[config.mk]
export PLATFORM = ihp-sg13g2
export DESIGN_NAME = msu_sd_arbiter
export DESIGN_NICKNAME = d
export VERILOG_FILES = /design/src/rtl/msu_pkg.sv /design/src/rtl/msu_rr_pick.sv /design/src/rtl/msu_sd_arbiter.sv
export SDC_FILE = /design/constraint.sdc
export NUM_CORES = 1
export LEC_CHECK = 0
export BUFFER_PORTS_ARGS = -buffer_cell sg13g2_buf_2
export CAP_MARGIN = 40
export CELL_PAD_IN_SITES_DETAIL_PLACEMENT = 1
export CELL_PAD_IN_SITES_GLOBAL_PLACEMENT = 1
export CORE_ASPECT_RATIO = 1.4
export CORE_MARGIN = 17
export CORE_UTILIZATION = 40
export DETAILED_ROUTE_END_ITERATION = 10
export PLACE_DENSITY = 0.87
export SYNTH_ARGS = -nofsm -noshare
export SYNTH_HDL_FRONTEND = slang
export SYNTH_SLANG_ARGS = --single-unit
[constraint.sdc]
create_clock -name clk -period 1.4 [get_ports clk]
set_input_delay 0.07 -clock clk [delete_from_list [all_inputs] [get_ports clk]]
set_output_delay 0.07 -clock clk [all_outputs]
set_load 0.005 [all_outputs]
[src/rtl/msu_pkg.sv]
// msu_pkg: shared types and defaults for the MSU sector-read arbiter.
//   arb_state_t : arbiter FSM states (ST_TMO only reachable with MSU_ARB_TIMEOUT_EN)
//   OWN_AUD/OWN_DAT : owner encoding, also the bit index of each requester in reqs
package msu_pkg;
  typedef enum logic [2:0] {ST_IDLE, ST_ISSUE, ST_XFER, ST_DONE, ST_TMO} arb_state_t;

  localparam logic OWN_AUD = 1'b0;
  localparam logic OWN_DAT = 1'b1;

  localparam int MSU_SECTOR_WORDS = 256;
  localparam int MSU_LBA_W        = 21;
endpackage

[src/rtl/msu_rr_pick.sv]
// msu_rr_pick: combinational 2-way picker with audio-urgent override.
//   reqs   in  2  request bits, indexed by owner code
//   urgent in  1  audio FIFO below low watermark
//   last   in  1  owner served most recently
//   winner out 1  owner to grant (only meaningful when any req is high)
module msu_rr_pick
  import msu_pkg::*;
(
  input  logic [1:0] reqs,
  input  logic       urgent,
  input  logic       last,
  output logic       winner
);
  always_comb begin
    winner = ~last;  // both requesting: alternate away from the last owner
    if (urgent && reqs[OWN_AUD])
      winner = OWN_AUD;
    else if (reqs[OWN_AUD] && !reqs[OWN_DAT])
      winner = OWN_AUD;
    else if (reqs[OWN_DAT] && !reqs[OWN_AUD])
      winner = OWN_DAT;
  end
endmodule

[src/rtl/msu_sd_arbiter.sv]
// msu_sd_arbiter: shares the HPS sector-read slot between the MSU audio
// streamer and the MSU data-port reader, one 512-byte sector at a time.
// Ports:
//   clk, reset_n                  clock, synchronous active-low reset
//   aud_req/aud_lba               audio request (level, held until aud_done) + sector
//   aud_gnt/aud_ack/aud_wr/aud_done  audio grant, gated sd_ack/sd_buff_wr, end pulse
//   dat_*                         same set for the data reader
//   audio_fifo_usedw              audio FIFO level; below AUD_LOW_WM audio wins
//   sd_lba/sd_rd                  request to HPS
//   sd_ack/sd_buff_wr             HPS transfer-active and word strobe
//   xfer_words                    words counted in the last completed transfer
//   short_xfer                    sticky: some transfer ended with != SECTOR_WORDS words
// Optional: define MSU_ARB_TIMEOUT_EN to abort ISSUE after ACK_TIMEOUT cycles
// without sd_ack; adds parameter ACK_TIMEOUT and output arb_timeout.
module msu_sd_arbiter
  import msu_pkg::*;
#(
  parameter int LBA_W        = MSU_LBA_W,
  parameter int SECTOR_WORDS = MSU_SECTOR_WORDS,
  parameter int AUD_LOW_WM   = 1024
`ifdef MSU_ARB_TIMEOUT_EN
  ,
  parameter int ACK_TIMEOUT  = 4095
`endif
) (
  input  logic             clk,
  input  logic             reset_n,
  input  logic             aud_req,
  input  logic [LBA_W-1:0] aud_lba,
  output logic             aud_gnt,
  output logic             aud_ack,
  output logic             aud_wr,
  output logic             aud_done,
  input  logic             dat_req,
  input  logic [LBA_W-1:0] dat_lba,
  output logic             dat_gnt,
  output logic             dat_ack,
  output logic             dat_wr,
  output logic             dat_done,
  input  logic [11:0]      audio_fifo_usedw,
  output logic [LBA_W-1:0] sd_lba,
  output logic             sd_rd,
  input  logic             sd_ack,
  input  logic             sd_buff_wr,
  output logic [8:0]       xfer_words,
  output logic             short_xfer
`ifdef MSU_ARB_TIMEOUT_EN
  ,
  output logic             arb_timeout
`endif
);
  arb_state_t state;
  logic       owner;
  logic       rr_last;
  logic       winner;
  logic       aud_urgent;
  logic [8:0] word_cnt;
  logic       xfer_phase;

`ifdef MSU_ARB_TIMEOUT_EN
  localparam int TMO_W = $clog2(ACK_TIMEOUT + 1);
  logic [TMO_W-1:0] tmo_cnt;
`endif

  assign aud_urgent = int'(audio_fifo_usedw) < AUD_LOW_WM;

  msu_rr_pick u_pick (
    .reqs   ({dat_req, aud_req}),
    .urgent (aud_urgent),
    .last   (rr_last),
    .winner (winner)
  );

  // HPS strobes reach only the owner, and only while the sector is streaming.
  assign xfer_phase = (state == ST_XFER);
  assign aud_ack    = xfer_phase && (owner == OWN_AUD) && sd_ack;
  assign aud_wr     = xfer_phase && (owner == OWN_AUD) && sd_buff_wr;
  assign dat_ack    = xfer_phase && (owner == OWN_DAT) && sd_ack;
  assign dat_wr     = xfer_phase && (owner == OWN_DAT) && sd_buff_wr;

  always_ff @(posedge clk) begin
    if (!reset_n) begin
      state      <= ST_IDLE;
      owner      <= OWN_AUD;
      rr_last    <= OWN_AUD;  // data goes first after reset
      sd_lba     <= '0;
      sd_rd      <= 1'b0;
      aud_gnt    <= 1'b0;
      dat_gnt    <= 1'b0;
      aud_done   <= 1'b0;
      dat_done   <= 1'b0;
      word_cnt   <= '0;
      xfer_words <= '0;
      short_xfer <= 1'b0;
`ifdef MSU_ARB_TIMEOUT_EN
      tmo_cnt     <= '0;
      arb_timeout <= 1'b0;
`endif
    end else begin
      case (state)
        ST_IDLE: begin
          // A high sd_ack here is left over from an aborted transfer: wait it out.
          if (!sd_ack && (aud_req || dat_req)) begin
            owner   <= winner;
            sd_lba  <= (winner == OWN_AUD) ? aud_lba : dat_lba;
            sd_rd   <= 1'b1;
            aud_gnt <= (winner == OWN_AUD);
            dat_gnt <= (winner == OWN_DAT);
`ifdef MSU_ARB_TIMEOUT_EN
            tmo_cnt <= '0;
`endif
            state   <= ST_ISSUE;
          end
        end
        ST_ISSUE: begin
          if (sd_ack) begin
            sd_rd    <= 1'b0;
            word_cnt <= '0;
            state    <= ST_XFER;
          end
`ifdef MSU_ARB_TIMEOUT_EN
          else if (tmo_cnt == TMO_W'(ACK_TIMEOUT - 1)) begin
            // sd_rd was high for exactly ACK_TIMEOUT cycles
            sd_rd       <= 1'b0;
            aud_gnt     <= 1'b0;
            dat_gnt     <= 1'b0;
            aud_done    <= (owner == OWN_AUD);
            dat_done    <= (owner == OWN_DAT);
            arb_timeout <= 1'b1;
            short_xfer  <= 1'b1;
            state       <= ST_TMO;
          end else begin
            tmo_cnt <= tmo_cnt + 1'b1;
          end
`endif
        end
        ST_XFER: begin
          if (!sd_ack) begin
            xfer_words <= word_cnt;
            if (word_cnt != 9'(SECTOR_WORDS))
              short_xfer <= 1'b1;
            aud_gnt  <= 1'b0;
            dat_gnt  <= 1'b0;
            aud_done <= (owner == OWN_AUD);
            dat_done <= (owner == OWN_DAT);
            state    <= ST_DONE;
          end else if (sd_buff_wr && word_cnt != 9'h1FF) begin
            word_cnt <= word_cnt + 9'd1;
          end
        end
        ST_DONE: begin
          aud_done <= 1'b0;
          dat_done <= 1'b0;
          rr_last  <= owner;
          state    <= ST_IDLE;
        end
`ifdef MSU_ARB_TIMEOUT_EN
        ST_TMO: begin
          aud_done    <= 1'b0;
          dat_done    <= 1'b0;
          arb_timeout <= 1'b0;
          rr_last     <= owner;
          state       <= ST_IDLE;
        end
`endif
        default: state <= ST_IDLE;
      endcase
    end
  end
endmodule

# After elaboration in Yosys (flattened, before gate mapping)

Cells that the tools add are included.

Add/sub/neg operators: 1
Magnitude comparators: 1
Eq/ne operators: 10
Muxes and demuxes: 24
Bitwise logic cells: 4
Reductions and logical operators: 28

Operators with widths:

| operator                                              | number |
|---|---|
| 2-to-1 mux 9 bit                                      | 3 |
| 2-to-1 mux 21 bit                                     | 1 |
| != test 9 bit (second input constant)                 | 2 |
| case mux 9 bit (2 select lines)                       | 1 |
| < comparator 12 x 11 -> 1 bit (second input constant) | 1 |
| AND reduction 3 bit                                   | 4 |
| logical AND 1 bit                                     | 11 |
| 2-to-1 mux 1 bit                                      | 10 |
| case mux 1 bit (2 select lines)                       | 5 |
| adder 9 x 1 -> 9 bit (second input constant)          | 1 |
| 2-to-1 mux 3 bit                                      | 3 |
| case mux 3 bit (3 select lines)                       | 1 |
| != test 2 bit (second input constant)                 | 4 |
| nonzero test 2 bit                                    | 4 |
| == test 3 x 2 -> 1 bit (second input constant)        | 2 |
| AND reduction 2 bit                                   | 3 |
| inverter 1 bit                                        | 4 |
| AND reduction 4 bit                                   | 1 |
| == test 3 x 1 -> 1 bit (second input constant)        | 1 |
| zero test 1 bit                                       | 3 |
| zero test 3 bit                                       | 1 |
| != test 2 x 1 -> 1 bit (second input constant)        | 1 |
| logical OR 1 bit                                      | 1 |

Register bits after elaboration: 50
Input bits: 60
Output and inout port bits: 40
Word-level logic and storage cells: 80

# Longest topological paths before layout

Gate-level depths: netlist of the first run.

Depth after elaboration: 8
Depth in mapped cells: 7
Depth with buffers taken out: 4

# By module

A second synthesis of the first run with hierarchy kept.

Cell total of the unflattened synthesis: 299
Area total of the unflattened synthesis: 4572.2 um^2

By module, submodules not included:

| module         | instances | cells each | area an instance (um^2) |
|---|---|---|---|
| msu_sd_arbiter | 1         | 295        | 4534.1 |
| msu_rr_pick    | 1         | 4          | 38.1 |

# Least setup slack after synthesis of the first run

No wires, ideal clock.

Path type: register to register
From: reg state[1]
To: reg word_cnt[7]
Arrival: 0.918 ns
Path slack: 0.344 ns
Stages on the path, launching flop included: 6
Period minus slack after synthesis: 1.056 ns
Cells stage by stage: dfrbpq_1 nand3b_1 a21o_1 buf_4 or4_1 a221oi_1

Longest elaborated chain between the ends: 3

Ends and longest elaborated chain:

| element                                                          | line                  | RTL |
|---|---|---|
| from (decl)                                                      | msu_sd_arbiter.sv:52  | `arb_state_t state;` |
| from (signal assigned)                                           | msu_sd_arbiter.sv:83  | `state <= ST_IDLE;` |
| from (signal assigned)                                           | msu_sd_arbiter.sv:112 | `state <= ST_ISSUE;` |
| from (signal assigned)                                           | msu_sd_arbiter.sv:119 | `state <= ST_XFER;` |
| == test 3 x 2 -> 1 bit or == test 3 x 1 -> 1 bit (tied branches) | msu_sd_arbiter.sv:100 | `case (state)` |
| != test 2 x 1 -> 1 bit (no line) (tied with other cells)         | -                     |  |
| AND reduction 4 bit (no line)                                    | -                     |  |
| to (signal assigned)                                             | msu_sd_arbiter.sv:148 | `word_cnt <= word_cnt + 9'd1;` |
| to (decl)                                                        | msu_sd_arbiter.sv:57  | `logic [8:0] word_cnt;` |

Parallel ways exist; a longest one is shown, timed or not.
A chain may end at the register's enable or synchronous reset.

# Worst setup path after layout of the first run

From: reg word_cnt[1]
To: reg word_cnt[3]

Longest elaborated chain between the ends: 4

Ends and longest elaborated chain:

| element                                                                | line                                         | RTL |
|---|---|---|
| adder 9 x 1 -> 9 bit or != test 9 bit (tied branches)                  | msu_sd_arbiter.sv:148, msu_sd_arbiter.sv:147 |  |
| 2-to-1 mux 9 bit or logical AND 1 bit (tied branches)                  | msu_sd_arbiter.sv:147                        | `end else if (sd_buff_wr && word_cnt != 9'h1FF) begin` |
| 2-to-1 mux 9 bit or != test 2 x 1 -> 1 bit (tied branches)             | -                                            |  |
| case mux 9 bit (2 select lines) or AND reduction 4 bit (tied branches) | -                                            |  |

Parallel ways exist; a longest one is shown, timed or not. The select of a mux whose other input is x is not followed.

==> impl_metrics.ini, run 1 <==
[detailed_routing]
initialDrtViolationCount = 137
detail_route.first_pass.iterations = 4
routed_wire_length_per_instance_um = 26.0
drt_wl_total_mm = 12.5
ant_nets = 0
detailroute.via_count = 2804
post-route-drc-count = 0
vias_per_cell = 5.81

[critical_path]
ff_to_ff_setup_slack_ns = 0.09
worst-endpoint-required_ns = 1.50
timing.critical_path.arrival_ns = 1.41
worst_path_max_delay_cell = sg13g2_nor4_2
worstPathBufferInverterCount = 0
reg_to_reg_start = word_cnt[1]
critical_path.reg2reg.endpoint = word_cnt[3]
cpPeakStageDelay_ns = 0.32
worstPathMaxFanout = 7
timing.critical_path.from_type = flop
path_delay_family = simple AND/OR/NAND/NOR gates
path_cells = nand4_1 -> nor4_2 -> nor2_2 -> a221oi_1
crit_type = flop to flop
reg2reg_depth = 4
worstSetupEndpointType = flop

[die]
die_width_um = 129
initial_core_util_pct = 41.4
floorplan.rows = 34
floorplan.die_area_sq_um = 21400
placeableCoreArea_sq_um = 12100
fp.dieH_um = 166
io-pin-count = 100
nWellTaps = 0

[cells_and_area]
num-nets-final = 538
area_growth_syn_to_layout_pct = 27.5
final_design_area_no_fill_sq_um = 6390
post_route_cells_drive_above_1_share_pct = 23.4
antenna_cells = 0
final_core_utilization_pct = 52.8
finish.cell_count_without_fillers = 483

[synthesis]
postSynthRegisterBits = 49
yosys-top-cells-area = sg13g2_dfrbpq_1 48%, sg13g2_a21oi_1 7.6%, sg13g2_o21ai_1 7.2%
top_area_cell_type_share_of_the_netlist_area_pct = 47.9
syn-instance-count = 323
synthesis.yosys.warnings = 1
synthDominantAreaCellType = sg13g2_dfrbpq_1
post_synth_most_frequent_cells = 49 x sg13g2_dfrbpq_1, 42 x sg13g2_a21oi_1, 40 x sg13g2_o21ai_1
postSynth.topFlopCell = sg13g2_dfrbpq_1
ys_seq_area_share_pct = 47.9
yosys.cell_count.top_type = sg13g2_dfrbpq_1
synth.avg_cell_area_sq_um = 15.5
syn-cell-area_sq_um = 5010
synthDistinctLibCells = 31

[grt]
gr-usage-all-layers_pct = 8.04
grt_remaining_overflow = 0
grt_antenna_before_repair = 0
grt_start_max_net_pins = 9
grt_pass1_vias = 2955
grt_pass1_wl_mm = 19.3

[timing]
fmaxAchievable_mhz = 760
pins_over_their_fanout_limit = 0
report.final.setup_viol = 0
summed_negative_setup_slack_over_all_endpoints_ns = 0
worst_pin_slew_ns = 0.296
report.final.hold_viol_count = 0
finalCriticalPeriod_ns = 1.31
layout_skew_ns = 0.00464
maxSlewViolCount = 0
post-route-period-util_pct = 93.9
maxSlewHeadroom_pct = 88.2

[placement]
dp.final_hpwl_mm = 10.1
placed_area_sq_um = 6210
numPortBuffers = 89
placed_cells_incl_taps = 467
routabilityCongestion = 0.558

[clocking]
clockBufferDepth = 2
cts_tree = built
clock_tree.root_cell = sg13g2_buf_4
cts_resized = 0
cts_hold_buffers = 0
cts-buffers-inserted = 9
cts.clk_slew.worst_paths_ns = 0.05
clk_latency_ns = 0.24
cts_post_setup_buffers_inserted = 0
cts-htree-levels = 3
clock_sink_count = 49

[min_path]
hold_path_end = state[0]
hold_path_class = input port to flop
worst_hold_startpoint = sd_ack
hold_depth = 2

[power_and_ir_drop]
maximum_vdd_ir_drop_mv = 5.27
cellPowerDensity_nw_per_um2 = 455
cellLeakagePower_uw = 0.333
design_power_total_uw = 2900

[status]
outcome = complete, no violations

[run]
maxCapViolations = 0
## per-layer routing
layer   global-route usage [%]  routed length (um)  vias to the layer above  part of all wire [%]
Metal1                       -                   -                     1480                     -
Metal2                    21.9                7370                     1284                    59
Metal3                    11.0                4850                       40                    39
Metal4                   0.316                 324                        0                   2.6
Metal5                       0                   0                        -                     0
## state kept, by name (all words and copies together), names as in the netlist
signal and count:
aud_done 1, owner 1, sd_lba 21, word_cnt 9
short_xfer 1, rr_last 1, dat_done 1, dat_gnt 1
aud_gnt 1, state 2, sd_rd 1, xfer_words 9
## worst max path at each step
stage	startpoint	endpoint	slack [ns]	cells past startpoint
finish	word_cnt[1]	word_cnt[3]	0.09	4
CTS	word_cnt[2]	word_cnt[3]	0.11	4
floorplan	state[1]	word_cnt[7]	0.34	5
global placement	state[1]	dat_gnt	0.21	5
global route	word_cnt[2]	word_cnt[3]	-0.0005	4
detailed placement	word_cnt[2]	word_cnt[3]	0.13	4
## logic make-up after synthesis
logic type | after synthesis | share of synthesized area [%]
AND/OR/NAND/NOR | 137 | 27.8
buffers and inverters | 44 | 6.63
flip-flops | 49 | 47.9
AO/OA/AOI/OAI | 92 | 17.5
other | 1 | 0.145
## worst register-to-register path: stages (launching register included)
cell and delay (ns):
sg13g2_dfrbpq_1 0.28, sg13g2_nand4_1 0.31, sg13g2_nor4_2 0.32, sg13g2_nor2_2 0.11, sg13g2_a221oi_1 0.16
## layout make-up
type	instances	area, sq um
clock inverters	7	38.1
repair buffers	128	1120
inverters	12	65.3
multi-input cells	229	2280
clock buffers	9	131
fillers	885	5700
tie cells	49	356
flip-flops and latches	49	2400
## through the flow
| stage | hold slack, ns | worst slack [ns] |
|---|---|---|
| after floorplan | 0.222 | 0.344 |
| after global placement | 0.280 | 0.210 |
| after detailed placement | 0.281 | 0.128 |
| after CTS | 0.0451 | 0.111 |
| after global routing | 0.0459 | -0.000522 |
| final | 0.0620 | 0.0850 |
## report_power, final
| group | internal (uW) | total [uW] | switching [uW] |
|---|---|---|---|
| Clock | 252 | 582 | 330 |
| Sequential | 1970 | 2000 | 27.5 |
| Combinational | 143 | 326 | 183 |
## layout by cell type (no fill, tap or decap), types with 19 or more instances in the layout
master,synthesis,layout
sg13g2_nand3b_1,27,27
sg13g2_a21oi_1,42,42
sg13g2_tiehi,1,49
sg13g2_nor4_1,23,23
sg13g2_buf_1,27,32
sg13g2_nor3_1,25,25
sg13g2_dfrbpq_1,49,49
sg13g2_inv_1,12,19
sg13g2_buf_2,2,95
sg13g2_o21ai_1,40,40
Power figures use the tool's default switching activity.
==> inputs of run 2 (changes only) <==
- CORE_UTILIZATION: 40 -> 43
- PLACE_DENSITY: 0.87 -> 0.92
- clock period: 1.4 -> 1.6 ns (I/O delays scaled with it)
==> run 2 against run 1 <==
Via count is 1.5% lower. Largest power group unchanged. Sequential cell count stayed put. Power is 13% lower. Sequential share of layout area is 0.43 points higher. Critical endpoint is now word_cnt[4]. Critical path depth stayed put. Highest routed layer is now Metal5. Largest cell class unchanged.
==> impl_metrics.ini, run 2 (synthesis results as in run 1) <==
[grt]
grt_pass1_wl_mm = 20.0
grt_remaining_overflow = 0
grt_pass1_vias = 2971
gr-usage-all-layers_pct = 8.89
grt_antenna_before_repair = 0
grt_start_max_net_pins = 9

[critical_path]
reg2reg_depth = 4
reg_to_reg_start = state[1]
ff_to_ff_setup_slack_ns = 0.24
worstPathMaxFanout = 8
worst-endpoint-required_ns = 1.68
worstSetupEndpointType = flop
critical_path.reg2reg.endpoint = word_cnt[4]
timing.critical_path.from_type = flop
crit_type = flop to flop
timing.critical_path.arrival_ns = 1.44

[clocking]
cts-htree-levels = 3
clock_sink_count = 49
clock_tree.root_cell = sg13g2_buf_4
cts_post_setup_buffers_inserted = 0
cts-buffers-inserted = 9
clk_latency_ns = 0.24
cts_tree = built
cts.clk_slew.worst_paths_ns = 0.05
cts_hold_buffers = 0
cts_resized = 0
clockBufferDepth = 2

[detailed_routing]
ant_nets = 0
detail_route.first_pass.iterations = 4
detailroute.via_count = 2763
routed_wire_length_per_instance_um = 26.2
initialDrtViolationCount = 172
vias_per_cell = 5.78
post-route-drc-count = 0
drt_wl_total_mm = 12.5

[power_and_ir_drop]
share_clk_of_total_power_pct = 19.4
cellPowerDensity_nw_per_um2 = 398
cellLeakagePower_uw = 0.286
power.sequential.fraction_pct = 69.6
power_report.internal_total_uw = 2060
p_comb_share_pct = 11.1
switching_power_uw = 451
design_power_total_uw = 2510
maximum_vdd_ir_drop_mv = 5.86
sw_frac_of_total_pct = 17.9

[timing]
rsz0062_at_grt = no
report.final.hold_viol_count = 0
report.final.setup_viol = 0
layout_skew_ns = 0.00596
finalCriticalPeriod_ns = 1.36
pins_over_their_fanout_limit = 0
worst_pin_slew_ns = 0.319
post-route-period-util_pct = 84.8
fmaxAchievable_mhz = 737
maxSlewViolCount = 0
summed_negative_setup_slack_over_all_endpoints_ns = 0
maxSlewHeadroom_pct = 87.3
hold-worst-slack_ns = 0.0666

[placement]
placed_cells_incl_taps = 462
numPortBuffers = 89
routabilityCongestion = 0.562
dp.final_hpwl_mm = 10.3

[die]
initial_core_util_pct = 44.3
die_width_um = 125
io-pin-count = 100
nWellTaps = 0
fp.dieH_um = 162
placeableCoreArea_sq_um = 11300
floorplan.die_area_sq_um = 20200
floorplan.rows = 33

[cells_and_area]
most_frequent_standard_cell_in_the_layout_excluding_fill_and_tap_cells = sg13g2_buf_2
num-nets-final = 533
area_growth_syn_to_layout_pct = 26.0
most-common-layout-cells = 89 x sg13g2_buf_2, 49 x sg13g2_dfrbpq_1, 49 x sg13g2_tiehi, 42 x sg13g2_a21oi_1, 40 x sg13g2_o21ai_1
top_register = sd_lba
antenna_cells = 0
largest_registers = sd_lba x21, word_cnt x9, xfer_words x9
post_route_cells_drive_above_1_share_pct = 21.8
final_core_utilization_pct = 55.8
finish.cell_count_without_fillers = 478
fillerInstances = 824
flip_flop_count_of_the_largest_register_after_layout = 21

[run]
maxCapViolations = 0

[status]
outcome = complete, no violations

[min_path]
hold_path_end = word_cnt[8]
worst_hold_startpoint = reset_n
hold_depth = 2
hold_path_class = input port to flop
-- run 2: cell types whose count changed in the layout (fill, tap and decap cells not counted) --
cell,delta
sg13g2_nor2_1,+1
sg13g2_nand2b_2,-1
sg13g2_buf_8,-1
sg13g2_nor2_2,-1
sg13g2_buf_2,-6
sg13g2_buf_1,+2
sg13g2_nand2b_1,+1
-- run 2: area by class of cell --
class | instances | area, sq um | area share, %
sequential | 49 | 2400 | 38.0
inverter | 12 | 65.3 | 1.03
timing repair buffer | 123 | 1050 | 16.7
tie | 49 | 356 | 5.63
clock buffer | 9 | 131 | 2.07
multi-input combinational | 229 | 2270 | 35.9
clock inverter | 7 | 38.1 | 0.603
-- run 2: per-layer routing --
layer | track usage (%) | wire length, um | vias up
Metal2 | 25.3 | 7430 | 1223
Metal4 | 0.492 | 480 | 2
Metal5 | 0 | 1 | -
Metal1 | - | - | 1470
Metal3 | 11.6 | 4600 | 68
-- run 2: worst max path at each step --
stage,start,to
after floorplan,state[1],word_cnt[7]
after global placement,state[1],word_cnt[4]
after detailed placement,state[1],word_cnt[4]
after CTS,state[1],word_cnt[4]
after global routing,state[1],word_cnt[4]
final,state[1],word_cnt[4]
-- run 2: worst max-delay path, cell delays in order, from the launching register on --
cell             delay [ns]
sg13g2_dfrbpq_1        0.27
sg13g2_nand3b_1        0.24
sg13g2_nor2_1          0.33
sg13g2_nand4_1         0.17
sg13g2_a221oi_1        0.20
-- run 2: stage by stage --
step           instance area [sq um]  worst slack (ns)
2_1_floorplan                   5360             0.544
3_3_place_gp                    6150             0.388
3_5_place_dp                    6150             0.347
4_1_cts                         6310             0.281
5_1_grt                         6310             0.119
6_report                        6310             0.243
-- run 2: power by group through the flow --
| stage | Combinational, uW | Sequential [uW] | Clock (uW) |
|---|---|---|---|
| floorplan | 148 | 1770 | 0 |
| global placement | 266 | 1770 | 0 |
| detailed placement | 276 | 1770 | 0 |
| CTS | 277 | 1750 | 502 |
| global route | 312 | 1750 | 548 |
| finish | 278 | 1750 | 486 |
==> inputs of run 3 (changes only) <==
- CORE_UTILIZATION: 43 -> 40
- PLACE_DENSITY: 0.92 -> 0.87
- clock period: 1.6 -> 1.35 ns (I/O delays scaled with it)
==> run 3 against run 2 <==
Highest routed layer is now Metal4. First-iteration DRC count up 58%. Critical path depth grew 2. Final cell count increased by 1.9%. Final area rose by 1.4%. Clock skew barely moved. Wire length grew 2.3%. Combinational power rose by 22%. Hold slack worse by 0.0073 ns. Core utilization is 2.8 points lower.
==> impl_metrics.ini, run 3 (synthesis results as in run 1) <==
[status]
outcome = complete, no violations

[timing]
timing.final.ws_setup_ns = 0.101
report.final.setup_viol = 0
report.final.hold_viol_count = 0
finalCriticalPeriod_ns = 1.25
hold-worst-slack_ns = 0.0593
summed_negative_setup_slack_over_all_endpoints_ns = 0
post-route-period-util_pct = 92.6
maxSlewViolCount = 0
layout_skew_ns = 0.00600
maxSlewHeadroom_pct = 86.8
pins_over_their_fanout_limit = 0
fmaxAchievable_mhz = 800
worst_pin_slew_ns = 0.332
rsz0062_at_grt = no

[cells_and_area]
post_route_cells_drive_above_1_share_pct = 22.4
flip_flop_count_of_the_largest_register_after_layout = 21
largest_registers = sd_lba x21, word_cnt x9, xfer_words x9
fillerInstances = 900
area_growth_syn_to_layout_pct = 27.8
area_of_the_multi_input_gates_sq_um = 2270
top_register = sd_lba
antenna_cells = 0
ff_latch_area_sq_um = 2400
num-nets-final = 542
most_frequent_standard_cell_in_the_layout_excluding_fill_and_tap_cells = sg13g2_buf_2
most-common-layout-cells = 93 x sg13g2_buf_2, 49 x sg13g2_dfrbpq_1, 49 x sg13g2_tiehi, 42 x sg13g2_a21oi_1, 40 x sg13g2_o21ai_1
final_core_utilization_pct = 53.0

[placement]
dp.final_hpwl_mm = 10.4
detailedPlace.worstSlack_ns = 0.0942
numPortBuffers = 89
routabilityCongestion = 0.561

[detailed_routing]
metal4_wirelength_um = 546
metal3_routed_length_mm = 4.81
initialDrtViolationCount = 271
routed_wire_length_per_instance_um = 26.3
drt_wl_total_mm = 12.8
ant_nets = 0
metal2_length_mm = 7.45
detailroute.via_count = 2856
post-route-drc-count = 0
detail_route.first_pass.iterations = 4
vias_per_cell = 5.86

[power_and_ir_drop]
p_comb_share_pct = 11.3
design_power_total_uw = 3010
sw_frac_of_total_pct = 18.6
share_clk_of_total_power_pct = 19.9
maximum_vdd_ir_drop_mv = 5.14
cellPowerDensity_nw_per_um2 = 470
power_report.internal_total_uw = 2450
switching_power_uw = 559
power.sequential.fraction_pct = 68.8
cellLeakagePower_uw = 0.327

[clocking]
cts_hold_buffers = 0
clock_tree.root_cell = sg13g2_buf_4
cts_resized = 0
clock_sink_count = 49
cts.clk_slew.worst_paths_ns = 0.05
cts-buffers-inserted = 9
cts-htree-levels = 3
cts_post_setup_buffers_inserted = 0
clk_latency_ns = 0.24
clockBufferDepth = 2
cts_tree = built

[critical_path]
reg_to_reg_start = state[0]
timing.critical_path.arrival_ns = 1.37
critical_path.reg2reg.endpoint = sd_lba[4]
worst-endpoint-required_ns = 1.47
reg2reg_depth = 6
timing.critical_path.from_type = flop
crit_type = flop to flop
worstPathMaxFanout = 8
ff_to_ff_setup_slack_ns = 0.10
worstSetupEndpointType = flop

[grt]
globalRoutemetal2Util_pct = 22.9
grt_antenna_before_repair = 0
global_route_metal4_usage_pct = 0.568
grt_remaining_overflow = 0
grtUsagemetal3_pct = 11.2
grt_pass1_vias = 3007
grt_start_max_net_pins = 9
gr-usage-all-layers_pct = 8.39
grt-busiest-layer = Metal2
grt_pass1_wl_mm = 20.2

[die]
io-pin-count = 100
floorplan.die_area_sq_um = 21400
placeableCoreArea_sq_um = 12100
initial_core_util_pct = 41.4
die_width_um = 129
fp.dieH_um = 166
floorplan.rows = 34
nWellTaps = 0

[min_path]
hold_path_class = input port to flop
hold_path_end = word_cnt[8]
hold_depth = 2
worst_hold_startpoint = reset_n

[run]
maxCapViolations = 0
## run 3: changes by cell type in the layout (fill, tap and decap cells not counted), sizes merged
cell,previous run,this run
buf,132,141
## run 3: through the flow
stage	cells	area [sq um]
2_1_floorplan	371	5360
3_3_place_gp	469	6220
3_5_place_dp	469	6220
4_1_cts	485	6390
5_1_grt	487	6400
6_report	487	6400
## run 3: worst max-delay path by stage
stage / endpoint / cells after the start / start
4_1_cts: word_cnt[4] / 4 / word_cnt[2]
5_1_grt: sd_lba[19] / 6 / state[0]
6_report: sd_lba[4] / 6 / state[0]
3_5_place_dp: word_cnt[4] / 4 / word_cnt[1]
2_1_floorplan: word_cnt[7] / 5 / state[1]
3_3_place_gp: word_cnt[4] / 4 / word_cnt[2]
## run 3: routing by layer
metal | up-vias | share of wire (%)
Metal1 | 1491 | -
Metal2 | 1269 | 58
Metal3 | 96 | 38
Metal4 | 0 | 4.3
Metal5 | - | 0
## run 3: power by group through the flow
stage | logic [uW] | registers (uW) | clock network, uW
CTS | 340 | 2070 | 622
global placement | 325 | 2100 | 0
global route | 381 | 2070 | 671
detailed placement | 337 | 2100 | 0
finish | 340 | 2070 | 599
floorplan | 175 | 2090 | 0
## run 3: cell type report
type                            count  share of cell area [%]
Sequential cell                    49                    37.5
Clock buffer                        9                    2.04
Timing Repair Buffer              132                    17.9
Tie cell                           49                    5.55
Inverter                           12                    1.02
Multi-Input combinational cell    229                    35.4
Clock inverter                      7                   0.595
## run 3: critical path: stages (launching register included)
cell and delay, ns:
sg13g2_dfrbpq_1 0.25, sg13g2_nor3_2 0.24, sg13g2_buf_1 0.18, sg13g2_buf_1 0.18, sg13g2_nand3b_1 0.12, sg13g2_a21oi_1 0.10
sg13g2_nor3_1 0.06
